The PDK used here is ASAP7 with modified .lib files: the timing, capacitance and power values were changed, while the .lef, .gds and wire RC files are unchanged. All results below are for the modified .lib, and differ from what the original PDK gives.

**src/rtl/intr_pkg.sv**
```systemverilog
// Shared constants and state encoding for the interrupt controller slice.
package intr_pkg;

  localparam logic [1:0] ADDR_ENABLE  = 2'd0;
  localparam logic [1:0] ADDR_PENDING = 2'd1;
  localparam logic [1:0] ADDR_STATUS  = 2'd2;
  localparam logic [1:0] ADDR_SWTRIG  = 2'd3;

  typedef enum logic [1:0] {
    IDLE    = 2'd0,
    REQ     = 2'd1,
    SERVICE = 2'd2
  } state_e;

  localparam logic [3:0] CAUSE_SPURIOUS = 4'b1000;

  localparam int GIE_BIT   = 7;
  localparam int INSVC_BIT = 6;

endpackage

```
**src/rtl/intr_ctrl_if.sv**
```systemverilog
// Register port plus PC-controller handshake of the interrupt controller.
interface intr_ctrl_if;
  logic       reg_write;
  logic [1:0] reg_addr;
  logic [7:0] reg_writedata;
  logic [7:0] reg_readdata;
  logic       save_accum;
  logic       ret_taken;
  logic       interrupt;
  logic       in_service;
  logic [3:0] cause;

  modport master (
    output reg_write, reg_addr, reg_writedata, save_accum, ret_taken,
    input  reg_readdata, interrupt, in_service, cause
  );

  modport slave (
    input  reg_write, reg_addr, reg_writedata, save_accum, ret_taken,
    output reg_readdata, interrupt, in_service, cause
  );
endinterface

```
**src/rtl/irq_sync_edge.sv**
```systemverilog
// Synchroniser chain for one asynchronous IRQ line with a one-cycle rise pulse.
module irq_sync_edge #(
  parameter int SYNC_STAGES = 2
) (
  input  logic clk,
  input  logic reset,
  input  logic async_in,
  output logic rise_pulse
);

  logic [SYNC_STAGES-1:0] sync_q, sync_d;
  logic                   prev_q, prev_d;

  always_comb begin
    sync_d = {sync_q[SYNC_STAGES-2:0], async_in};
    prev_d = sync_q[SYNC_STAGES-1];
  end

  always_ff @(posedge clk) begin
    if (reset) begin
      sync_q <= '0;
      prev_q <= 1'b0;
    end else begin
      sync_q <= sync_d;
      prev_q <= prev_d;
    end
  end

  assign rise_pulse = sync_q[SYNC_STAGES-1] & ~prev_q;

endmodule

```
**src/rtl/intr_ctrl.sv**
```systemverilog
// Interrupt controller: sticky pending bits, enables, level request to the PC
// controller held until save_accum, single-level service until ret retires.
//
//   state   | meaning
//   IDLE    | no request; waiting for gie & enabled pending
//   REQ     | request held until save_accum (never withdrawn)
//   SERVICE | ISR running; masked until ret_taken
module intr_ctrl
  import intr_pkg::*;
#(
  parameter int NUM_IRQ     = 8,
  parameter int SYNC_STAGES = 2
) (
  input  logic               clk,
  input  logic               reset,
  input  logic               pause,
  input  logic               stopped,
  input  logic [NUM_IRQ-1:0] irq_in,
  intr_ctrl_if.slave         bus
);

  state_e             state_q, state_d;
  logic               req_flag_q, req_flag_d;
  logic               in_service_q, in_service_d;
  logic [3:0]         cause_q, cause_d;
  logic               gie_q, gie_d;
  logic [NUM_IRQ-1:0] enable_q, enable_d;
  logic [NUM_IRQ-1:0] pending_q, pending_d;

  logic [NUM_IRQ-1:0] rise;
  logic [NUM_IRQ-1:0] masked;
  logic [NUM_IRQ-1:0] wdata_n;
  logic [NUM_IRQ-1:0] ack_clr;
  logic [NUM_IRQ-1:0] sw_set;
  logic [NUM_IRQ-1:0] w1c;
  logic               wr_en;
  logic               run;
  logic               qual;
  logic [7:0]         rdata;

  for (genvar g = 0; g < NUM_IRQ; g++) begin : g_sync
    irq_sync_edge #(.SYNC_STAGES(SYNC_STAGES)) u_sync (
      .clk        (clk),
      .reset      (reset),
      .async_in   (irq_in[g]),
      .rise_pulse (rise[g])
    );
  end

  function automatic logic [2:0] lowest_set(input logic [NUM_IRQ-1:0] v);
    lowest_set = 3'd0;
    for (int i = NUM_IRQ - 1; i >= 0; i--) begin
      if (v[i]) lowest_set = 3'(i);
    end
  endfunction

  assign wr_en   = bus.reg_write & ~pause;
  assign run     = ~pause & ~stopped;
  assign wdata_n = bus.reg_writedata[NUM_IRQ-1:0];
  assign masked  = pending_q & enable_q;
  assign qual    = gie_q & (|masked);

  always_comb begin
    state_d      = state_q;
    req_flag_d   = req_flag_q;
    in_service_d = in_service_q;
    cause_d      = cause_q;
    enable_d     = enable_q;
    gie_d        = gie_q;
    ack_clr      = '0;
    sw_set       = '0;
    w1c          = '0;

    if (wr_en) begin
      case (bus.reg_addr)
        ADDR_ENABLE:  enable_d = wdata_n;
        ADDR_PENDING: w1c      = wdata_n;
        ADDR_STATUS:  gie_d    = bus.reg_writedata[GIE_BIT];
        ADDR_SWTRIG:  sw_set   = wdata_n;
        default:      ;
      endcase
    end

    if (run) begin
      case (state_q)
        IDLE: begin
          if (qual) begin
            state_d    = REQ;
            req_flag_d = 1'b1;
          end
        end
        REQ: begin
          if (bus.save_accum) begin
            state_d      = SERVICE;
            req_flag_d   = 1'b0;
            in_service_d = 1'b1;
            // Pending may have been cleared by software after commit: spurious.
            if (qual) begin
              cause_d = {1'b0, lowest_set(masked)};
              ack_clr = NUM_IRQ'(1) << lowest_set(masked);
            end else begin
              cause_d = CAUSE_SPURIOUS;
            end
          end
        end
        SERVICE: begin
          if (bus.ret_taken) begin
            state_d      = IDLE;
            in_service_d = 1'b0;
          end
        end
        default: begin
          state_d    = IDLE;
          req_flag_d = 1'b0;
        end
      endcase
    end

    // Sets win over clears in the same cycle.
    pending_d = (pending_q & ~(w1c | ack_clr)) | rise | sw_set;
  end

  always_ff @(posedge clk) begin
    if (reset) begin
      state_q      <= IDLE;
      req_flag_q   <= 1'b0;
      in_service_q <= 1'b0;
      cause_q      <= 4'd0;
      gie_q        <= 1'b0;
      enable_q     <= '0;
      pending_q    <= '0;
    end else begin
      state_q      <= state_d;
      req_flag_q   <= req_flag_d;
      in_service_q <= in_service_d;
      cause_q      <= cause_d;
      gie_q        <= gie_d;
      enable_q     <= enable_d;
      pending_q    <= pending_d;
    end
  end

  always_comb begin
    rdata = 8'd0;
    case (bus.reg_addr)
      ADDR_ENABLE:  rdata[NUM_IRQ-1:0] = enable_q;
      ADDR_PENDING: rdata[NUM_IRQ-1:0] = pending_q;
      ADDR_STATUS: begin
        rdata[GIE_BIT]   = gie_q;
        rdata[INSVC_BIT] = in_service_q;
        rdata[3:0]       = cause_q;
      end
      default:      rdata = 8'd0;
    endcase
  end

  // Gate with save_accum so the PC controller never re-samples in the ack cycle.
  assign bus.interrupt    = req_flag_q & ~bus.save_accum & ~stopped;
  assign bus.reg_readdata = rdata;
  assign bus.in_service   = in_service_q;
  assign bus.cause        = cause_q;

endmodule

```
**src/flat_wrapper.sv**
```systemverilog
// flat-port wrapper written by rule: the top's interface ports become plain ports
module intr_ctrl_flat import intr_pkg::*;
#(
  parameter int NUM_IRQ     = 8,
  parameter int SYNC_STAGES = 2
)
  (clk, reset, pause, stopped, irq_in, bus_reg_write, bus_reg_addr, bus_reg_writedata, bus_save_accum, bus_ret_taken, bus_reg_readdata, bus_interrupt, bus_in_service, bus_cause);
  intr_ctrl_if bus_i ();
  input  logic clk;
  input  logic reset;
  input  logic pause;
  input  logic stopped;
  input  logic [NUM_IRQ-1:0] irq_in;
  input wire logic [$bits(bus_i.reg_write)-1:0] bus_reg_write;
  input wire logic [$bits(bus_i.reg_addr)-1:0] bus_reg_addr;
  input wire logic [$bits(bus_i.reg_writedata)-1:0] bus_reg_writedata;
  input wire logic [$bits(bus_i.save_accum)-1:0] bus_save_accum;
  input wire logic [$bits(bus_i.ret_taken)-1:0] bus_ret_taken;
  output wire logic [$bits(bus_i.reg_readdata)-1:0] bus_reg_readdata;
  output wire logic [$bits(bus_i.interrupt)-1:0] bus_interrupt;
  output wire logic [$bits(bus_i.in_service)-1:0] bus_in_service;
  output wire logic [$bits(bus_i.cause)-1:0] bus_cause;
  assign bus_i.reg_write = bus_reg_write;
  assign bus_i.reg_addr = bus_reg_addr;
  assign bus_i.reg_writedata = bus_reg_writedata;
  assign bus_i.save_accum = bus_save_accum;
  assign bus_i.ret_taken = bus_ret_taken;
  assign bus_reg_readdata = bus_i.reg_readdata;
  assign bus_interrupt = bus_i.interrupt;
  assign bus_in_service = bus_i.in_service;
  assign bus_cause = bus_i.cause;
  intr_ctrl #(.NUM_IRQ(NUM_IRQ), .SYNC_STAGES(SYNC_STAGES)) u_core (.clk(clk), .reset(reset), .pause(pause), .stopped(stopped), .irq_in(irq_in), .bus(bus_i));
endmodule
```
**config.mk**
```make
export PLATFORM = asap7
export DESIGN_NAME = intr_ctrl_flat
export DESIGN_NICKNAME = d
export VERILOG_FILES = /design/src/rtl/intr_pkg.sv /design/src/rtl/intr_ctrl_if.sv /design/src/rtl/irq_sync_edge.sv /design/src/rtl/intr_ctrl.sv /design/src/flat_wrapper.sv
export SDC_FILE = /design/constraint.sdc
export NUM_CORES = 1
export LEC_CHECK = 0
export BUFFER_PORTS_ARGS = -buffer_cell BUFx3_ASAP7_75t_R
export CAP_MARGIN = 15
export CORE_ASPECT_RATIO = 0.7
export CORE_MARGIN = 2.5
export CORE_UTILIZATION = 33
export CORNER = WC
export CTS_CLUSTER_DIAMETER = 40
export DETAILED_ROUTE_END_ITERATION = 10
export PLACE_DENSITY = 0.56
export SYNTH_ARGS = -nofsm -noshare
export SYNTH_HDL_FRONTEND = slang
export SYNTH_SLANG_ARGS = --single-unit
export WC_NLDM_LIB_FILES = /design/modified/asap7sc7p5t_AO_RVT_SS_nldm_211120.lib /design/modified/asap7sc7p5t_INVBUF_RVT_SS_nldm_220122.lib /design/modified/asap7sc7p5t_OA_RVT_SS_nldm_211120.lib /design/modified/asap7sc7p5t_SIMPLE_RVT_SS_nldm_211120.lib /design/modified/asap7sc7p5t_SEQ_RVT_SS_nldm_220123.lib
```
**constraint.sdc**
```tcl
# times in ps, capacitances in fF
create_clock -name clk -period 818 [get_ports clk]
set_clock_uncertainty 5 [all_clocks]
set_input_delay 81.8 -clock clk [delete_from_list [all_inputs] [get_ports clk]]
set_output_delay 81.8 -clock clk [all_outputs]
set_load 0.5 [all_outputs]
```
**asap7_excerpts/config.mk**
```make
# Some lines of asap7/config.mk
# A value set with ?= is a default, which the design's own settings replace.
export DONT_USE_CELLS          = *x1p*_ASAP7* *xp*_ASAP7*
export DONT_USE_CELLS          += SDF* ICG*
export IO_PLACER_H             ?= M4
export IO_PLACER_V             ?= M5
export PLACE_DENSITY ?= 0.60
export MIN_ROUTING_LAYER       ?= M2
export MIN_CLK_ROUTING_LAYER   ?= M4
export MAX_ROUTING_LAYER       ?= M7
```
**asap7_excerpts/tech.lef**
```lef
# Some lines of asap7/lef/asap7_tech_1x_201209.lef
LAYER M2
  TYPE ROUTING ;
  DIRECTION HORIZONTAL ;
  WIDTH 0.018 ;
  PITCH 0.045 0.036 ;
END M2
LAYER M3
  TYPE ROUTING ;
  DIRECTION VERTICAL ;
  PITCH 0.036 ;
  WIDTH 0.018 ;
END M3
LAYER M4
  TYPE ROUTING ;
  DIRECTION HORIZONTAL ;
  PITCH 0.048 ;
  WIDTH 0.024 ;
END M4
LAYER M5
  TYPE ROUTING ;
  DIRECTION VERTICAL ;
  PITCH 0.048 ;
  WIDTH 0.024 ;
END M5
LAYER M6
  TYPE ROUTING ;
  DIRECTION HORIZONTAL ;
  PITCH 0.064 ;
  WIDTH 0.032 ;
END M6
LAYER M7
  TYPE ROUTING ;
  DIRECTION VERTICAL ;
  PITCH 0.064 ;
  WIDTH 0.032 ;
  TYPE ROUTING ;
  DIRECTION VERTICAL ;
END M7
# Some lines of asap7/lef/asap7sc7p5t_28_R_1x_220121a.lef
SITE asap7sc7p5t
  CLASS CORE ;
  SIZE 0.054 BY 0.270 ;
END asap7sc7p5t
```
**asap7_excerpts/setRC.tcl**
```tcl
# Some lines of asap7/setRC.tcl
# kohm/um and fF/um, for estimates until the routed wires are extracted.
set_layer_rc -layer M2 -resistance 4.62311E-02 -capacitance 1.84542E-01
set_layer_rc -layer M3 -resistance 3.63251E-02 -capacitance 1.53955E-01
set_layer_rc -layer M4 -resistance 2.03083E-02 -capacitance 1.89434E-01
set_layer_rc -layer M5 -resistance 1.93005E-02 -capacitance 1.71593E-01
set_layer_rc -layer M6 -resistance 1.18619E-02 -capacitance 1.76146E-01
set_layer_rc -layer M7 -resistance 1.25311E-02 -capacitance 1.47030E-01
set_wire_rc -signal -resistance 3.23151E-02 -capacitance 1.73323E-01
set_wire_rc -clock -resistance 5.13971E-02 -capacitance 1.44549E-01
```
**asap7_excerpts/modified/cells.lib**
```liberty
/* modified .lib (not the original values) */
/* An excerpt, not the whole library; the values are the modified ones that the flow read. It holds,
   for a selection of cell families, the type with the most total area after synthesis (run 1). Some
   cells of the worst setup path after synthesis (run 1) are included. Delay tables are given for
   some arcs of that path, cut to the rows and columns near its slews and loads. Where several
   tables fit an arc's edges, the slowest sets its delay; tables that set no delay on this path are
   left out. Further tables are examples, with their first few index points only. All files have the
   units and conditions of the first. Everything else is left out. */
/* /design/modified/asap7sc7p5t_AO_RVT_SS_nldm_211120.lib (modified) */
library (asap7sc7p5t_AO_RVT_SS_nldm_211120) {
  delay_model : table_lookup;
  capacitive_load_unit (1,ff);
  leakage_power_unit : "1pW";
  time_unit : "1ps";
  voltage_unit : "1V";
  input_threshold_pct_fall : 50;
  input_threshold_pct_rise : 50;
  nom_voltage : 0.63;
  output_threshold_pct_fall : 50;
  output_threshold_pct_rise : 50;
  slew_lower_threshold_pct_fall : 10;
  slew_lower_threshold_pct_rise : 10;
  slew_upper_threshold_pct_fall : 90;
  slew_upper_threshold_pct_rise : 90;
  lu_table_template (delay_template_7x7_x1) {
    variable_1 : input_net_transition;
    variable_2 : total_output_net_capacitance;
  }
  cell (AO21x2_ASAP7_75t_R) {
    area : 0.10206;
    pin (Y) {
      direction : output;
      function : "(A1 * A2) + (B)";
      timing () {
        related_pin : "A1";
        timing_sense : positive_unate;
        timing_type : combinational;
        cell_fall (delay_template_7x7_x1) {
          index_1 ("20, 40");
          index_2 ("1.44, 2.88");
          values ( \
            "41.4048, 46.7929", \
            "47.8358, 53.376" \
          );
        }
      }
    }
    pin (A1) {
      direction : input;
      capacitance : 0.638542;
    }
    pin (A2) {
      direction : input;
      capacitance : 0.656811;
    }
    pin (B) {
      direction : input;
      capacitance : 0.657557;
    }
  }
  cell (AOI21x1_ASAP7_75t_R) {
    area : 0.11664;
    leakage_power () {
      value : 1700.24;
    }
    pin (Y) {
      direction : output;
      function : "(!A1 * !B) + (!A2 * !B)";
    }
    pin (A1) {
      direction : input;
      capacitance : 1.27652;
    }
    pin (A2) {
      direction : input;
      capacitance : 1.09784;
    }
    pin (B) {
      direction : input;
      capacitance : 1.32227;
    }
  }
}
/* /design/modified/asap7sc7p5t_INVBUF_RVT_SS_nldm_220122.lib (modified) */
library (asap7sc7p5t_INVBUF_RVT_SS_nldm_211120) {
  lu_table_template (delay_template_7x7_x1) {
    variable_1 : input_net_transition;
    variable_2 : total_output_net_capacitance;
  }
  cell (BUFx2_ASAP7_75t_R) {
    area : 0.0729;
    leakage_power () {
      value : 1961.34;
    }
    pin (Y) {
      direction : output;
      function : "A";
      timing () {
        related_pin : "A";
        timing_sense : positive_unate;
        timing_type : combinational;
        cell_rise (delay_template_7x7_x1) {
          index_1 ("5, 10");
          index_2 ("1.44, 2.88, 5.76");
          values ( \
            "17.085, 20.7934, 27.5558", \
            "18.4129, 22.1379, 28.8308" \
          );
        }
      }
    }
    pin (A) {
      direction : input;
      capacitance : 0.59767;
    }
  }
  cell (INVx1_ASAP7_75t_R) {
    area : 0.04374;
    leakage_power () {
      value : 452.581;
    }
    pin (Y) {
      direction : output;
      function : "!A";
      timing () {
        related_pin : "A";
        timing_sense : negative_unate;
        timing_type : combinational;
        cell_rise (delay_template_7x7_x1) {
          index_1 ("5, 10");
          index_2 ("0.72, 1.44, 2.88");
          values ( \
            "11.1284, 16.3781, 26.7441", \
            "13.1102, 18.3961, 28.774" \
          );
        }
      }
    }
    pin (A) {
      direction : input;
      capacitance : 0.706095;
    }
  }
}
/* /design/modified/asap7sc7p5t_OA_RVT_SS_nldm_211120.lib (modified) */
library (asap7sc7p5t_OA_RVT_SS_nldm_211120) {
  lu_table_template (delay_template_7x7_x1) {
    variable_1 : input_net_transition;
    variable_2 : total_output_net_capacitance;
  }
  power_lut_template (power_template_7x7_x1) {
    variable_1 : input_transition_time;
    variable_2 : total_output_net_capacitance;
  }
  cell (OA211x2_ASAP7_75t_R) {
    area : 0.11664;
    leakage_power () {
      value : 1705.99;
    }
    pin (Y) {
      direction : output;
      function : "(A1 * B * C) + (A2 * B * C)";
      timing () {
        related_pin : "C";
        timing_sense : positive_unate;
        timing_type : combinational;
        when : "(A1 * A2 * B)";
        cell_fall (delay_template_7x7_x1) {
          index_1 ("10, 20, 40, 80");
          index_2 ("1.44, 2.88");
          values ( \
            "58.5959, 65.066", \
            "62.0635, 68.5443", \
            "69.709, 76.1535", \
            "85.2178, 91.581" \
          );
        }
      }
      internal_power () {
        related_pin : "C";
        when : "(!A1 * A2 * B)";
        rise_power (power_template_7x7_x1) {
          index_1 ("5, 10, 20");
          index_2 ("1.44, 2.88");
          values ( \
            "0.128342, 0.131705", \
            "0.127738, 0.131111", \
            "0.126675, 0.130316" \
          );
        }
      }
    }
    pin (A1) {
      direction : input;
      capacitance : 0.538496;
    }
    pin (A2) {
      direction : input;
      capacitance : 0.57287;
    }
    pin (B) {
      direction : input;
      capacitance : 0.434281;
    }
    pin (C) {
      direction : input;
      capacitance : 0.446436;
    }
  }
}
/* /design/modified/asap7sc7p5t_SIMPLE_RVT_SS_nldm_211120.lib (modified) */
library (asap7sc7p5t_SIMPLE_RVT_SS_nldm_211120) {
  lu_table_template (delay_template_7x7_x1) {
    variable_1 : input_net_transition;
    variable_2 : total_output_net_capacitance;
  }
  power_lut_template (power_template_7x7_x1) {
    variable_1 : input_transition_time;
    variable_2 : total_output_net_capacitance;
  }
  cell (AND2x2_ASAP7_75t_R) {
    area : 0.08748;
    leakage_power () {
      value : 1829.35;
    }
    pin (Y) {
      direction : output;
      function : "(A * B)";
      timing () {
        related_pin : "A";
        timing_sense : positive_unate;
        timing_type : combinational;
        cell_rise (delay_template_7x7_x1) {
          index_1 ("5, 10");
          index_2 ("1.44, 2.88");
          values ( \
            "23.5152, 28.2303", \
            "24.7002, 29.413" \
          );
        }
      }
    }
    pin (A) {
      direction : input;
      capacitance : 0.447496;
    }
    pin (B) {
      direction : input;
      capacitance : 0.490388;
    }
  }
  cell (NAND2x1_ASAP7_75t_R) {
    area : 0.08748;
    leakage_power () {
      value : 1030.1;
    }
    pin (Y) {
      direction : output;
      function : "(!A) + (!B)";
    }
    pin (A) {
      direction : input;
      capacitance : 0.850907;
    }
    pin (B) {
      direction : input;
      capacitance : 0.850488;
    }
  }
  cell (NAND2x2_ASAP7_75t_R) {
    area : 0.1458;
    pin (Y) {
      direction : output;
      function : "(!A) + (!B)";
      timing () {
        related_pin : "A";
        timing_sense : negative_unate;
        timing_type : combinational;
        cell_rise (delay_template_7x7_x1) {
          index_1 ("10, 20, 40, 80");
          index_2 ("1.44, 2.88, 5.76");
          values ( \
            "16.2438, 20.9825, 30.2172", \
            "19.7541, 24.4445, 33.6505", \
            "26.3725, 31.7808, 41.1956", \
            "35.4327, 42.8792, 55.0076" \
          );
        }
      }
    }
    pin (A) {
      direction : input;
      capacitance : 1.64792;
    }
    pin (B) {
      direction : input;
      capacitance : 1.75807;
    }
  }
  cell (NOR2x1_ASAP7_75t_R) {
    area : 0.08748;
    leakage_power () {
      value : 838.569;
    }
    pin (Y) {
      direction : output;
      function : "(!A * !B)";
      timing () {
        related_pin : "A";
        timing_sense : negative_unate;
        timing_type : combinational;
        cell_rise (delay_template_7x7_x1) {
          index_1 ("5, 10, 20");
          index_2 ("0.72, 1.44, 2.88");
          values ( \
            "10.3191, 13.7602, 20.5672", \
            "11.5268, 14.9934, 21.8284", \
            "13.6176, 17.1101, 23.9867" \
          );
        }
      }
      internal_power () {
        related_pin : "B";
        rise_power (power_template_7x7_x1) {
          index_1 ("5, 10, 20");
          index_2 ("0.72, 1.44, 2.88");
          values ( \
            "0.189807, 0.192569, 0.194086", \
            "0.184718, 0.188031, 0.190803", \
            "0.180612, 0.183308, 0.187446" \
          );
        }
      }
    }
    pin (A) {
      direction : input;
      capacitance : 0.996617;
    }
    pin (B) {
      direction : input;
      capacitance : 1.01299;
    }
  }
  cell (OR2x2_ASAP7_75t_R) {
    area : 0.08748;
    leakage_power () {
      value : 1106.17;
    }
    pin (Y) {
      direction : output;
      function : "(A) + (B)";
    }
    pin (A) {
      direction : input;
      capacitance : 0.539259;
    }
    pin (B) {
      direction : input;
      capacitance : 0.554976;
    }
  }
  cell (OR4x2_ASAP7_75t_R) {
    area : 0.11664;
    pin (Y) {
      direction : output;
      function : "(A) + (B) + (C) + (D)";
      timing () {
        related_pin : "B";
        timing_sense : positive_unate;
        timing_type : combinational;
        cell_fall (delay_template_7x7_x1) {
          index_1 ("20, 40");
          index_2 ("1.44, 2.88");
          values ( \
            "57.4354, 63.4322", \
            "60.6403, 66.6551" \
          );
        }
      }
    }
    pin (A) {
      direction : input;
      capacitance : 0.629742;
    }
    pin (B) {
      direction : input;
      capacitance : 0.578856;
    }
    pin (C) {
      direction : input;
      capacitance : 0.576151;
    }
    pin (D) {
      direction : input;
      capacitance : 0.596545;
    }
  }
}
/* /design/modified/asap7sc7p5t_SEQ_RVT_SS_nldm_220123.lib (modified) */
library (asap7sc7p5t_SEQ_RVT_SS_nldm_220123) {
  lu_table_template (delay_template_7x7) {
    variable_1 : input_net_transition;
    variable_2 : total_output_net_capacitance;
  }
  power_lut_template (passive_power_template_7x1) {
    variable_1 : input_transition_time;
  }
  cell (DFFHQNx1_ASAP7_75t_R) {
    area : 0.2916;
    leakage_power () {
      value : 2329.7;
    }
    pin (QN) {
      direction : output;
      function : "IQN";
      timing () {
        related_pin : "CLK";
        timing_sense : non_unate;
        timing_type : rising_edge;
        cell_fall (delay_template_7x7) {
          index_1 ("5, 10");
          index_2 ("2.88, 5.76, 11.52");
          values ( \
            "74.9734, 90.7763, 116.671", \
            "76.4854, 92.2927, 118.184" \
          );
        }
      }
    }
    pin (CLK) {
      direction : input;
      capacitance : 0.401974;
      internal_power () {
        when : "(!D * !QN)";
        fall_power (passive_power_template_7x1) {
          index_1 ("5, 10");
          values ( \
            "0.415198, 0.413263" \
          );
        }
      }
    }
    pin (D) {
      direction : input;
      capacitance : 0.472253;
    }
    ff (IQN,IQNN) {
      clocked_on : "CLK";
      next_state : "!D";
    }
  }
}
```
(results with the modified .lib)
Word level (Yosys, flattened, before mapping) --
Index checks and enable logic that the tools add are counted.
Storage, ports and cells: output and inout bits 14, logic and storage cells 107, input port bits 25, register bits after elaboration 49
Operators by class: eq/ne operators 8, mux-type cells 34, shifts and indexed selects 1, bitwise gates (word level) 31, reductions and logical operators 10
Operators by type and width (number):
- 8-bit two-way mux | 8
- 3-bit two-way mux | 12
- 8-bit bitwise OR | 3
- 8-bit AND | 2
- 1-bit AND | 13
- 1-bit inverter | 12
- 2-bit one-hot mux with 3 select lines | 2
- 4-bit one-hot mux with 3 select lines | 1
- 4-bit AND reduction | 3
- 8-bit inverter | 1
- 8-bit OR reduction | 1
- 1-bit by 3-bit left shift with 8-bit output (first input constant) | 1
- 2-bit == test (second input constant) | 3
- 2-bit two-way mux | 3
- 2-bit by 1-bit == test with 1-bit output (second input constant) | 2
- 2-bit logical NOT | 2
- 1-bit two-way mux | 4
- 4-bit two-way mux | 1
- 2-bit inequality test (second input constant) | 2
- 2-bit one-hot mux with 2 select lines | 1
- 2-bit AND reduction | 2
- 1-bit one-hot mux with 3 select lines | 1
- 3-bit AND reduction | 1
- 2-bit by 1-bit inequality test with 1-bit output (second input constant) | 1
- other kinds (2) | 2

Depth between registers and ports, before layout --
Gate-level depths: netlist (run 1).
word-level depth 23, gate-level depth with buffers 6, depth with buffers taken out 5

Hierarchy --
Synthesis (run 1) repeated with hierarchy kept, for this count alone.
Second synthesis, totals: cell total of the unflattened synthesis 257, area, all modules 34.219 um^2
Modules (own cells, without submodules):
- intr_ctrl | cells each 185, instances 1, area each 22.672 um^2, sequential area each 7.290 um^2
- irq_sync_edge | cells each 9, instances 8, area each 1.443 um^2, sequential area each 0.875 um^2

Worst setup path before layout (run 1) --
OpenSTA, ideal clock, no wires.
kind flip-flop to flip-flop, start point reg u_core.pending_q[5], end point reg u_core.cause_q[0], in the netlist u_core.bus.cause[0], buffers on the path 0, cell stages (with the launch flop) 6, period minus slack after synthesis 346.8 ps, required time 788.8 ps, setup time 24.2 ps, data arrival time 317.6 ps, setup slack 471.2 ps, path through DFFHQNx1 -> OA22x2 -> OA211x2 -> AO21x2 -> OR4x2 -> NAND2x2
On the way: longest elaborated chain between the ends 8, elaborated cells between the ends (all ways) 10, classes of those cells mux: 7; bitwise: 2; reduce/logical: 1
Ends and longest elaborated chain:
- start, declared | line intr_ctrl.sv:28 | logic [NUM_IRQ-1:0] pending_q, pending_d;
- start signal, assigned | line intr_ctrl.sv:139 | pending_q <= pending_d;
- 8-bit AND (*) | line intr_ctrl.sv:60 | assign masked = pending_q & enable_q;
- 3-bit two-way mux (6 in a row) | line intr_ctrl.sv:53 | if (v[i]) lowest_set = 3'(i);
- 4-bit two-way mux (*) | line intr_ctrl.sv:98 | if (qual) begin
- end signal, assigned | line intr_ctrl.sv:136 | cause_q <= cause_d;
- end, declared | line intr_ctrl.sv:25 | logic [3:0] cause_q, cause_d;
Mark *: on every way between the ends. The rest lies on a longest branch, timed or not. A chain may end at the register's enable or synchronous reset.

Worst setup path in the final report (run 1) --
start point in bus_reg_addr[1], end point out bus_reg_readdata[6]
On the way: longest elaborated chain between the ends 2, elaborated cells between the ends (all ways) 4, classes of those cells eq/ne: 2; mux: 1; reduce/logical: 1
Ends and longest elaborated chain:
- start, declared | line flat_wrapper.sv:15 | input wire logic [$bits(bus_i.reg_addr)-1:0] bus_reg_addr;
- 2-bit == test, or another cell as far along | line intr_ctrl.sv:145 | case (bus.reg_addr)
- 2-bit one-hot mux with 3 select lines (*) | line intr_ctrl.sv:145
- end, declared | line flat_wrapper.sv:19 | output wire logic [$bits(bus_i.reg_readdata)-1:0] bus_reg_readdata;
Marked as above.

Cells and area after synthesis (run 1), for the excerpt's cell types --
Instances and area:
- DFFHQNx1 | number 49, area 14.288 um^2
- OA211x2 | number 17, area 1.983 um^2
- NOR2x1 | number 21, area 1.837 um^2
- AND2x2 | number 16, area 1.400 um^2
- NAND2x1 | number 14, area 1.225 um^2
- AOI21x1 | number 10, area 1.166 um^2
- INVx1 | number 25, area 1.094 um^2
- BUFx2 | number 9, area 0.656 um^2
- OR2x2 | number 5, area 0.437 um^2
- OR4x2 | number 2, area 0.233 um^2
- NAND2x2 | number 1, area 0.146 um^2
- AO21x2 | number 1, area 0.102 um^2
- other types (20) | number 62, area 7.698 um^2
- total | number 232, area 32.266 um^2

Worst setup path after synthesis (run 1), arc by arc --
OpenSTA, ideal clock, no wires.
Launch: kind flip-flop to flip-flop, launch clock arrival 0.0 ps
Arcs:
- DFFHQNx1 | pins CLK -> QN, edge in and out rise -> fall, slew at the input 0.0 ps, fanout 4, load 3.15 fF, arc delay 75.0 ps, arrival at the output 75.0 ps
- OA22x2 | pins B2 -> Y, edge in and out fall -> fall, slew at the input 47.7 ps, fanout 4, load 2.30 fF, arc delay 57.5 ps, arrival at the output 132.4 ps
- OA211x2 | pins C -> Y, edge in and out fall -> fall, slew at the input 24.2 ps, fanout 2, load 1.26 fF, arc delay 62.8 ps, arrival at the output 195.3 ps
- AO21x2 | pins A1 -> Y, edge in and out fall -> fall, slew at the input 24.3 ps, fanout 4, load 2.31 fF, arc delay 46.1 ps, arrival at the output 241.3 ps
- OR4x2 | pins B -> Y, edge in and out fall -> fall, slew at the input 22.9 ps, fanout 1, load 1.59 fF, arc delay 58.5 ps, arrival at the output 299.8 ps
- NAND2x2 | pins A -> Y, edge in and out fall -> rise, slew at the input 23.7 ps, fanout 1, load 0.47 fF, arc delay 17.7 ps, arrival at the output 317.6 ps
End of the path: data arrival time 317.6 ps, required time 788.8 ps, setup slack 471.2 ps

(results with the modified .lib)
==> results of run 1 <==
[worst max-delay path: stages]
cell and delay, ps:
BUFx3 22, INVx1 72, NAND2x1 89, OAI22x1 41, BUFx3 25
[state kept, by name, summed over array words and instances (netlist names)]
signal                       count
u_core.bus.cause                 4
u_core.bus.in_service            1
u_core.enable_q                  8
u_core.g_sync.u_sync.prev_q      8
u_core.g_sync.u_sync.sync_q     16
u_core.gie_q                     1
u_core.pending_q                 8
u_core.req_flag_q                1
u_core.state_q                   2
[synthesized netlist by cell type, drive strengths merged]
cell type,count
OR4,4
INV,26
AO22,1
AOI22,7
NAND2,15
OR2,5
OA22,3
AO21,8
OR5,2
AND3,3
AND4,4
AO32,1
OAI22,9
AOI21,10
BUF,10
AO221,7
OA21,4
OR3,4
OA211,17
AND5,1
NOR2,21
NOR3,1
AO211,1
AND2,16
OA222,1
AOI211,2
DFFHQN,49
[placed cells by master, fill, tap and decap left out, types with 4 or more instances in the layout]
cell type and instances:
AND4x1 4, OA21x2 4, BUFx3 38, OR3x1 4
BUFx4 5, AO21x1 7, NOR2x1 21, AO221x1 7
AOI22x1 7, DFFHQNx1 49, OR2x2 5, AOI21x1 10
OAI22x1 9, OA211x2 17, NAND2x1 14, INVx1 25
AND2x2 16
[layout make-up]
| class | instances | area [um2] | area share [%] |
|---|---|---|---|
| Sequential cell | 49 | 14.3 | 38.4 |
| Clock inverter | 2 | 0.146 | 0.392 |
| Tap cell | 58 | 1.69 | 4.55 |
| Clock buffer | 5 | 0.510 | 1.37 |
| Inverter | 26 | 1.15 | 3.10 |
| Timing Repair Buffer | 38 | 3.32 | 8.94 |
| Multi-Input combinational cell | 147 | 16.1 | 43.2 |
[report_power, final]
| group | internal [mW] | switching (mW) |
|---|---|---|
| logic | 0.00670 | 0.00642 |
| clock network | 0.0114 | 0.0169 |
| registers | 0.0534 | 0.00235 |
[per-stage QoR]
stage	hold WS, ps	instance area [um2]
2_1_floorplan	51.2	32.3
3_3_place_gp	51.4	36.5
3_5_place_dp	51.8	36.5
4_1_cts	34.1	37.2
5_1_grt	31.7	37.2
6_report	35.8	37.2
[final timing paths]
| check | to | slack, ps | depth (start not counted) |
|---|---|---|---|
| max | bus_reg_readdata[6] | 397 | 5 |
| max reg2reg | u_core.pending_q[1] | 439 | 4 |
| min | u_core.g_sync[7].u_sync.sync_q[0] | 36 | 2 |
| min reg2reg | u_core.g_sync[2].u_sync.sync_q[1] | 49 | 1 |
[cells by family (layout without fill, tap and decap cells)]
kind of cell | count (synthesis) | in the layout | synth area share, %
compound gates | 71 | 71 | 28.1
simple gates | 76 | 76 | 21.7
buf+inv | 36 | 71 | 5.87
flops | 49 | 49 | 44.3
[per-layer routing]
layer | wire, um | vias up | GRT usage [%]
M7 | 0 | - | 0
M6 | 0 | 0 | 0
M5 | 37 | 2 | 1.54
M4 | 68 | 30 | 2.29
M3 | 267 | 101 | 5.67
M2 | 318 | 1189 | 9.15
M1 | - | 891 | -
==> qor.txt, run 1 <==
status - complete, no violations
Routed WL - 691 um
Global Route Usage Sum - 3.77%
vias in the first global route - 1938
post-layout minimum cycle time - 421 ps
via count - 2213
Pwr Total - 97.5 uW
DR iter-0 viols - 48
Root Driver - BUFx4
placed instance count - 318
Tcrit/Tclk final - 51.5%
die area - 223 um2
area growth from synthesis to layout - 15.3%
fmax - 2370 MHz
DIE HEIGHT - 13.3 um
Avg Cell Area, Syn - 0.139 um2
Placer Congestion - 0.532
Worst setup startpoint - bus_reg_addr[1]
post-synth top area cell - DFFHQNx1
critical path fanouts, max - 11
Detailed Routing Iterations Pass 1 - 4
Synth Cell Area - 32.3 um2
Skew-Pair Late Insertion Delay - 58 ps
Worst Tran Pin Value - 250 ps
Vias/cell - 6.81
# fillers - 477
maximum VDD drop - 0.732 mV
# diodes - 0
largest net degree at the start of global routing - 30
I/O pins - 39
CP endpoint kind - output pin
max_slew headroom - 21.9%
number of nets in the layout - 292
Synthesized Nets - 257
WL/cell - 2.13 um
number of buffers created by CTS - 5
RSZ-0062 raised after global routing - false
gr ovfl total - 0
Final HPWL DP - 525 um
FP Rows - 29
DRC Markers - 0
Worst Path Arrival - 334 ps
Critical Path RT - 731 ps
clock slew at reported path FFs - 28 ps
PwrDens - 2620 nW/um2
setup TNS - 0 ps
post-synth top area share - 44.3%
number of clock sinks - 49
post-route insts no fill - 325
Synth area leaders - DFFHQNx1, OA211x2, NOR2x1
fin worst setup slack - 397 ps
post-CTS setup buffers - 0
Fin. Hold Viols - 0
CTS tree - done
CTS Buffer Depth - 2
Post-Place Worst Slack - 391 ps
Core ar. - 92.2 um2
pins over their slew limit - 0
#FFs+latches synth - 49
share of cells above drive strength 1 - 36.3%
Port-buffer cells - 38
Final setup viols - 0
Distinct cells, synth - 32
Lkg Pwr - 367 nW
Syn Inst Count - 232
Max-Cap Viols - 0
Post-CTS Hold Buffers - 0
Setup CP Type - in -> out
Startpoint Class - input port
cts repair resizes - 0
Starting Density - 35.0%
Post-DRT Antenna Nets - 0
first-pass GRT wire length - 1060 um
Yosys warnings - 1
register area share after synthesis - 44.3%
chip width - 16.8 um
H-Tree Depth - 2
Reg2Reg Launch Point - u_core.enable_q[2]
final core occ - 40.4%
Tightest Hold Check Type - in -> reg
hold path start - irq_in[7]
(Power assumes the default switching activity.)
==> run 2, diff against run 1 <==
--- a/config.mk
+++ b/config.mk
@@ -5,6 +5,7 @@
 export SDC_FILE = /design/constraint.sdc
 export NUM_CORES = 1
 export LEC_CHECK = 0
+export ABC_AREA = 1
 export BUFFER_PORTS_ARGS = -buffer_cell BUFx3_ASAP7_75t_R
 export CAP_MARGIN = 15
 export CORE_ASPECT_RATIO = 0.7
==> constraint.sdc (replaced) <==
# times in ps, capacitances in fF
create_clock -name clk -period 440 [get_ports clk]
set_clock_uncertainty 5 [all_clocks]
set_input_delay 44 -clock clk [delete_from_list [all_inputs] [get_ports clk]]
set_output_delay 44 -clock clk [all_outputs]
set_load 0.5 [all_outputs]
(results with the modified .lib)
==> qor.txt, run 2 <==
status - complete, no violations (unchanged)
clock slew at reported path FFs - 29 ps (was 28 ps)
largest family of logic cells by synthesized area - simple AND/OR/NAND/NOR gates (was compound AO/OA/AOI/OAI gates)
post-synth top area share - 41.2% (was 44.3%)
pins over their slew limit - 0 (unchanged)
post-layout minimum cycle time - 338 ps
register area share after synthesis - 41.2% (was 44.3%)
Synth Cell Area - 34.7 um2 (was 32.3 um2)
Vias/cell - 6.22 (was 6.81)
WL/cell - 2.01 um (was 2.13 um)
DRC Markers - 0 (unchanged)
setup TNS - 0 ps (unchanged)
post-synthesis simple-gate area fraction - 32.0% (was 21.7%)
max_slew headroom - 56.3% (was 21.9%)
# diodes - 0 (unchanged)
#FFs+latches synth - 49 (unchanged)
Post-CTS Hold Buffers - 8 (was 0)
vias in the first global route - 2155 (was 1938)
CP endpoint kind - register (was output pin)
post-CTS setup buffers - 0 (unchanged)
Synthesized Nets - 301 (was 257)
clock share of power - 33.5% (was 29.0%)
post-synthesis compound-gate area fraction - 18.2% (was 28.1%)
gr ovfl total - 0 (unchanged)
Lkg Pwr - 408 nW (was 367 nW)
post-route insts no fill - 385 (was 325)
total internal power - 144 uW (was 71.5 uW)
maximum VDD drop - 1.34 mV (was 0.732 mV)
Routed WL - 775 um (was 691 um)
H-Tree Depth - 2 (unchanged)
DIE HEIGHT - 13.6 um (was 13.3 um)
final core occ - 39.9% (was 40.4%)
Worst Tran Pin Value - 140 ps (was 250 ps)
Slowest cell on crit path - DFFHQNx1 (was NAND2x1)
Starting Density - 33.9% (was 35.0%)
Root Driver - BUFx4 (unchanged)
Logic pwr share - 14.2% (was 13.7%)
die area - 234 um2 (was 223 um2)
M3 Track Usage GR - 6.88% (was 5.67%)
FP Rows - 31 (was 29)
Skew-Pair Late Insertion Delay - 59 ps (was 58 ps)
Detailed Routing Iterations Pass 1 - 2 (was 4)
Placer Congestion - 0.571 (was 0.532)
CTS Buffer Depth - 2 (unchanged)
# fillers - 521 (was 477)
via count - 2396 (was 2213)
RSZ-0062 raised after global routing - false (unchanged)
Commonest cells post-synth - NOR2x1, DFFHQNx1, INVx1, AO21x1, AND2x2 (was DFFHQNx1, INVx1, NOR2x1, OA211x2, AND2x2)
Critical Path RT - 488 ps (was 731 ps)
critical path fanouts, max - 5 (was 11)
asr flop ratio synth - 0% (unchanged)
Final HPWL DP - 608 um (was 525 um)
CTS tree - done (unchanged)
Syn Inst Count - 276 (was 232)
cts repair resizes - 0 (unchanged)
area growth from synthesis to layout - 17.4% (was 15.3%)
share of cells above drive strength 1 - 29.1% (was 36.3%)
Core ar. - 102 um2 (was 92.2 um2)
most common cell after layout, fill and taps aside - NOR2x1 (was DFFHQNx1)
cell mode on critical path - NOR2x1 (was BUFx3)
Yosys warnings - 1 (unchanged)
placed instance count - 369 (was 318)
Avg Cell Area, Syn - 0.126 um2 (was 0.139 um2)
Setup CP Type - reg -> reg (was in -> out)
Tightest Hold Check Type - in -> reg (unchanged)
Largest register FFs - 16 (unchanged)
xor/xnor share of the synthesized area - 0% (unchanged)
number of buffers created by CTS - 5 (unchanged)
Port-buffer cells - 38 (unchanged)
most frequent cells in the layout - NOR2x1, DFFHQNx1, INVx1, BUFx3, AO21x1 (was DFFHQNx1, BUFx3, INVx1, NOR2x1, OA211x2)
Global Route Usage Sum - 4.06% (was 3.77%)
post-synth top area cell - DFFHQNx1 (unchanged)
first-pass GRT wire length - 1170 um (was 1060 um)
fmax - 2960 MHz
Final setup viols - 0 (unchanged)
most common cell in the netlist - NOR2x1 (was DFFHQNx1)
CP cell instances - INVx4 -> NAND2x2 -> OR3x1 -> INVx5 -> AND3x4 -> INVx3 -> NOR3x1 -> NOR2x1 -> NOR2x1 -> NOR2x1 (was BUFx3 -> INVx1 -> NAND2x1 -> OAI22x1 -> BUFx3)
chip width - 17.3 um (was 16.8 um)
Largest Register - u_core.g_sync.u_sync.sync_q (unchanged)
Worst Path Arrival - 385 ps (was 334 ps)
CP max stage delay - 84 ps (was 89 ps)
grt M2 use - 9.63% (was 9.15%)
Fin. Hold Viols - 0 (unchanged)
most used flip-flop cell after synthesis - DFFHQNx1 (unchanged)
adder-cell share of the synthesized area - 0% (unchanged)
number of nets in the layout - 347 (was 292)
Switching Fraction - 25.9% (was 26.3%)
I/O pins - 39 (unchanged)
dpl cell area - 39.2 um2 (was 36.5 um2)
most used routing layer - M2 (unchanged)
Post-DRT Antenna Nets - 0 (unchanged)
Synth area leaders - DFFHQNx1, NOR2x1, AO21x1 (was DFFHQNx1, OA211x2, NOR2x1)
Startpoint Class - register (was input port)
M4 usage - 2.00% (was 2.29%)
largest net degree at the start of global routing - 31 (was 30)
Tcrit/Tclk final - 76.8%
Distinct cells, synth - 28 (was 32)
Seq pwr share - 52.3% (was 57.3%)
Net Switching - 50.6 uW (was 25.6 uW)
Max-Cap Viols - 0 (unchanged)
DR iter-0 viols - 56 (was 48)
number of clock sinks - 49 (unchanged)
PwrDens - 4790 nW/um2 (was 2620 nW/um2)
final instance area - 40.7 um2 (was 37.2 um2)
## run 2: cell count changes after synthesis, sizes merged, moves of 6 or more
cell,change
NOR3,+6
AO22,+8
OA211,-8
AO32,+7
AOI22,-6
NOR2,+44
INV,+19
AO21,+11
AND3,+8
AO221,-7
NAND2,-12
OAI22,-9
## run 2: metal layers
layer  wire length, um  vias to the layer above  share of wire, %
M7                   0                        -                 0
M3                 319                      126                41
M2                 344                     1241                44
M6                   0                        0                 0
M5                  33                        0               4.3
M1                   -                      995                 -
M4                  78                       34                10
## run 2: power by group through the flow
stage,Sequential (mW),Combinational (mW),Clock (mW)
detailed placement,0.105,0.0266,0
floorplan,0.105,0.0185,0
global placement,0.105,0.0266,0
global route,0.102,0.0292,0.0696
CTS,0.102,0.0278,0.0663
finish,0.102,0.0276,0.0653
## run 2: cell type report
cell class / instances / area [um2] / area share, %
inverters: 45 / 2.16 / 5.30
repair buffers: 49 / 4.13 / 10.1
clock inverters: 2 / 0.131 / 0.322
flip-flops and latches: 49 / 14.3 / 35.1
well taps: 62 / 1.81 / 4.44
multi-input cells: 172 / 17.4 / 42.8
clock buffers: 6 / 0.773 / 1.90
## run 2: through the flow
stage          worst slack [ps]  power [mW]  hold WS [ps]
4_1_cts                     102       0.196          14.5
6_report                    102       0.195          16.1
5_1_grt                    91.1       0.201          11.9
3_3_place_gp               93.3       0.132          51.4
2_1_floorplan               121       0.124          47.6
3_5_place_dp               93.4       0.132          51.6
## run 2: final timing paths
path	startpoint	to	slack, ps	cells after the start
hold reg to reg	u_core.g_sync[2].u_sync.sync_q[0]	u_core.g_sync[2].u_sync.sync_q[1]	51	1
setup reg to reg	u_core.state_q[0]	u_core.pending_q[6]	102	10
hold / removal	irq_in[6]	u_core.g_sync[6].u_sync.sync_q[0]	16	3
setup / recovery	u_core.state_q[0]	u_core.pending_q[6]	102	10
## run 2: kinds of logic after synthesis
group | count (synthesis)
compound gates | 57
flops | 49
simple gates | 115
buf+inv | 55
## run 2: critical path: cells and delay by family (launching register included)
kind                   cells  cell delay, ps
AND/OR/NAND/NOR            7             173
flip-flops                 1              84
buffers and inverters      3              67
==> run 3, diff against run 2 <==
--- a/config.mk
+++ b/config.mk
@@ -5,7 +5,7 @@
 export SDC_FILE = /design/constraint.sdc
 export NUM_CORES = 1
 export LEC_CHECK = 0
-export ABC_AREA = 1
+export ABC_AREA = 0
 export BUFFER_PORTS_ARGS = -buffer_cell BUFx3_ASAP7_75t_R
 export CAP_MARGIN = 15
 export CORE_ASPECT_RATIO = 0.7
@@ -14,7 +14,7 @@
 export CORNER = WC
 export CTS_CLUSTER_DIAMETER = 40
 export DETAILED_ROUTE_END_ITERATION = 10
-export PLACE_DENSITY = 0.56
+export PLACE_DENSITY = 0.58
 export SYNTH_ARGS = -nofsm -noshare
 export SYNTH_HDL_FRONTEND = slang
 export SYNTH_SLANG_ARGS = --single-unit
==> constraint.sdc (replaced) <==
# times in ps, capacitances in fF
create_clock -name clk -period 300 [get_ports clk]
set_clock_uncertainty 5 [all_clocks]
set_input_delay 30 -clock clk [delete_from_list [all_inputs] [get_ports clk]]
set_output_delay 30 -clock clk [all_outputs]
set_load 0.5 [all_outputs]
(results with the modified .lib)
==> qor.txt, run 3 (synthesis gave the netlist of run 1 again) <==
Final HPWL DP - 585 um (was 608 um)
Worst setup startpoint - u_core.pending_q[4] (was u_core.state_q[0])
Starting Density - 35.0% (was 33.9%)
DIE HEIGHT - 13.3 um (was 13.6 um)
most used routing layer - M2 (unchanged)
die area - 223 um2 (was 234 um2)
Post-Place Worst Slack - -37.0 ps (was 93.4 ps)
CTS Buffer Depth - 2 (unchanged)
share of cells above drive strength 1 - 50.3% (was 29.1%)
maximum VDD drop - 2.37 mV (was 1.34 mV)
Placer Congestion - 0.543 (was 0.571)
number of buffers created by CTS - 5 (unchanged)
Post-DRT Antenna Nets - 0 (unchanged)
via count - 2585 (was 2396)
r2r setup slk - -30 ps (was 102 ps)
max_slew headroom - 70.7% (was 56.3%)
Pwr Total - 294 uW (was 195 uW)
Largest register FFs - 16 (unchanged)
Global Route Usage Sum - 4.06% (about the same)
Switching Fraction - 25.3% (was 25.9%)
Lkg Pwr - 481 nW (was 408 nW)
Tightest Hold Check Type - in -> reg (unchanged)
pins over their slew limit - 0 (unchanged)
Setup CP Type - reg -> reg (unchanged)
fin worst setup slack - -30.2 ps (was 102 ps)
M3 Track Usage GR - 6.71% (was 6.88%)
Seq pwr share - 50.8% (was 52.3%)
gr ovfl total - 0 (unchanged)
number of nets in the layout - 365 (was 347)
Root Driver - BUFx4 (unchanged)
dpl cell area - 39.7 um2 (was 39.2 um2)
I/O pins - 39 (unchanged)
final core occ - 46.8% (was 39.9%)
destination of the critical timing path - u_core.pending_q[1] (was u_core.pending_q[6])
FF-to-FF End - u_core.pending_q[1] (was u_core.pending_q[6])
post-layout minimum cycle time - 330 ps (was 338 ps)
most common cell after layout, fill and taps aside - BUFx2 (was NOR2x1)
R2R depth - 5 (was 10)
Routed WL - 772 um (was 775 um)
critical path fanouts, max - 4 (was 5)
Vias/cell - 6.49 (was 6.22)
Core ar. - 92.2 um2 (was 102 um2)
# diodes - 0 (unchanged)
Worst Path Arrival - 378 ps (was 385 ps)
PwrDens - 6820 nW/um2 (was 4790 nW/um2)
Detailed Routing Iterations Pass 1 - 4 (was 2)
fmax - 3030 MHz (was 2960 MHz)
Reg2Reg Launch Point - u_core.pending_q[4] (was u_core.state_q[0])
Skew-Pair Late Insertion Delay - 58 ps (was 59 ps)
FP Rows - 29 (was 31)
RSZ-0062 raised after global routing - true (was false)
status - finished with violations (was complete, no violations)
Tcrit/Tclk final - 110% (was 76.8%)
CTS tree - done (unchanged)
DR iter-0 viols - 113 (was 56)
vias in the first global route - 2281 (was 2155)
Port-buffer cells - 38 (unchanged)
first-pass GRT wire length - 1160 um (was 1170 um)
chip width - 16.8 um (was 17.3 um)
final instance area - 43.1 um2 (was 40.7 um2)
Fin. Hold Viols - 0 (unchanged)
Logic pwr share - 17.6% (was 14.2%)
clock share of power - 31.7% (was 33.5%)
H-Tree Depth - 2 (unchanged)
number of clock sinks - 49 (unchanged)
Final setup viols - 11 (was 0)
hold path start - bus_reg_writedata[2] (was irq_in[6])
Worst Tran Pin Value - 93.7 ps (was 140 ps)
setup TNS - -224 ps (was 0 ps)
Max-Cap Viols - 0 (unchanged)
M4 usage - 1.73% (was 2.00%)
Net Switching - 74.3 uW (was 50.6 uW)
area growth from synthesis to layout - 33.7% (was 17.4%)
most frequent cells in the layout - BUFx2, DFFHQNx1, BUFx3, INVx1, NOR2x1 (was NOR2x1, DFFHQNx1, INVx1, BUFx3, AO21x1)
Critical Path RT - 348 ps (was 488 ps)
violated checks - setup timing
Startpoint Class - register (unchanged)
clock slew at reported path FFs - 29 ps (about the same)
# fillers - 470 (was 521)
DRC Markers - 0 (unchanged)
grt M2 use - 10.1% (was 9.63%)
WL/cell - 1.94 um (was 2.01 um)
CP endpoint kind - register (unchanged)
Largest Register - u_core.g_sync.u_sync.sync_q (unchanged)
total internal power - 219 uW (was 144 uW)
largest net degree at the start of global routing - 23 (was 31)
[run 3: cell count changes in the layout (fill, tap and decap cells not counted), sizes merged, moves of 5 or more]
| cell | change |
|---|---|
| AOI22 | +6 |
| AND3 | -8 |
| AO32 | -7 |
| AO22 | -8 |
| OR4 | -5 |
| NOR2 | -44 |
| AO221 | +7 |
| NAND2 | +12 |
| BUF | +62 |
| AO21 | -11 |
| OAI22 | +9 |
| NOR3 | -6 |
| INV | -20 |
| OA211 | +8 |
[run 3: routing by layer]
metal / vias to the layer above / part of all wire (%) / wire length, um
M7: - / 0 / 0
M6: 0 / 0 / 0
M5: 0 / 4.0 / 31
M4: 29 / 11 / 83
M3: 143 / 41 / 318
M2: 1376 / 44 / 339
M1: 1037 / - / -
[run 3: worst min-delay path by stage]
| stage | to | slack (ps) | cells after the start |
|---|---|---|---|
| floorplan | u_core.g_sync[0].u_sync.sync_q[0] | 33 | 1 |
| global placement | u_core.g_sync[7].u_sync.sync_q[0] | 49 | 2 |
| detailed placement | u_core.g_sync[4].u_sync.sync_q[0] | 49 | 2 |
| CTS | u_core.g_sync[4].u_sync.prev_q | 0.2 | 2 |
| global route | u_core.g_sync[0].u_sync.sync_q[0] | 1 | 3 |
| finish | u_core.pending_q[2] | 1 | 3 |
[run 3: critical path, stage by stage, from the launching register on]
cell and delay (ps):
DFFHQNx1 71, BUFx3 23, OA222x2 55, AOI211x1 52
OR5x1 64, OA211x2 55
[run 3: timing repair]
action | 4_1_cts | 5_1_grt
setup buffers | 6 | 5
endpoints found under the setup margin | 13 | 13
pin swaps | 9 | 11
hold buffers | 13 | 8
resized for setup | 2 | 3
hold endpoints to repair | 13 | 8
[run 3: final cells by class]
| class | count | area [um2] | share of cell area (%) |
|---|---|---|---|
| flip-flops and latches | 49 | 14.3 | 33.1 |
| well taps | 58 | 1.69 | 3.92 |
| repair buffers | 111 | 8.84 | 20.5 |
| inverters | 26 | 1.15 | 2.67 |
| clock buffers | 6 | 0.773 | 1.79 |
| clock inverters | 1 | 0.0729 | 0.169 |
| multi-input cells | 147 | 16.3 | 37.8 |
[run 3: power groups by stage]
stage / Sequential, mW / Combinational (mW) / Clock [mW]
2_1_floorplan: 0.156 / 0.0232 / 0
3_3_place_gp: 0.154 / 0.0448 / 0
3_5_place_dp: 0.154 / 0.0450 / 0
4_1_cts: 0.149 / 0.0490 / 0.0944
5_1_grt: 0.149 / 0.0541 / 0.0986
6_report: 0.149 / 0.0516 / 0.0931
[run 3: stage by stage]
stage	instances	hold WS [ps]
4_1_cts	386	0.217
6_report	398	1.09
2_1_floorplan	232	32.5
5_1_grt	398	1.07
3_3_place_gp	360	48.9
3_5_place_dp	360	49.0
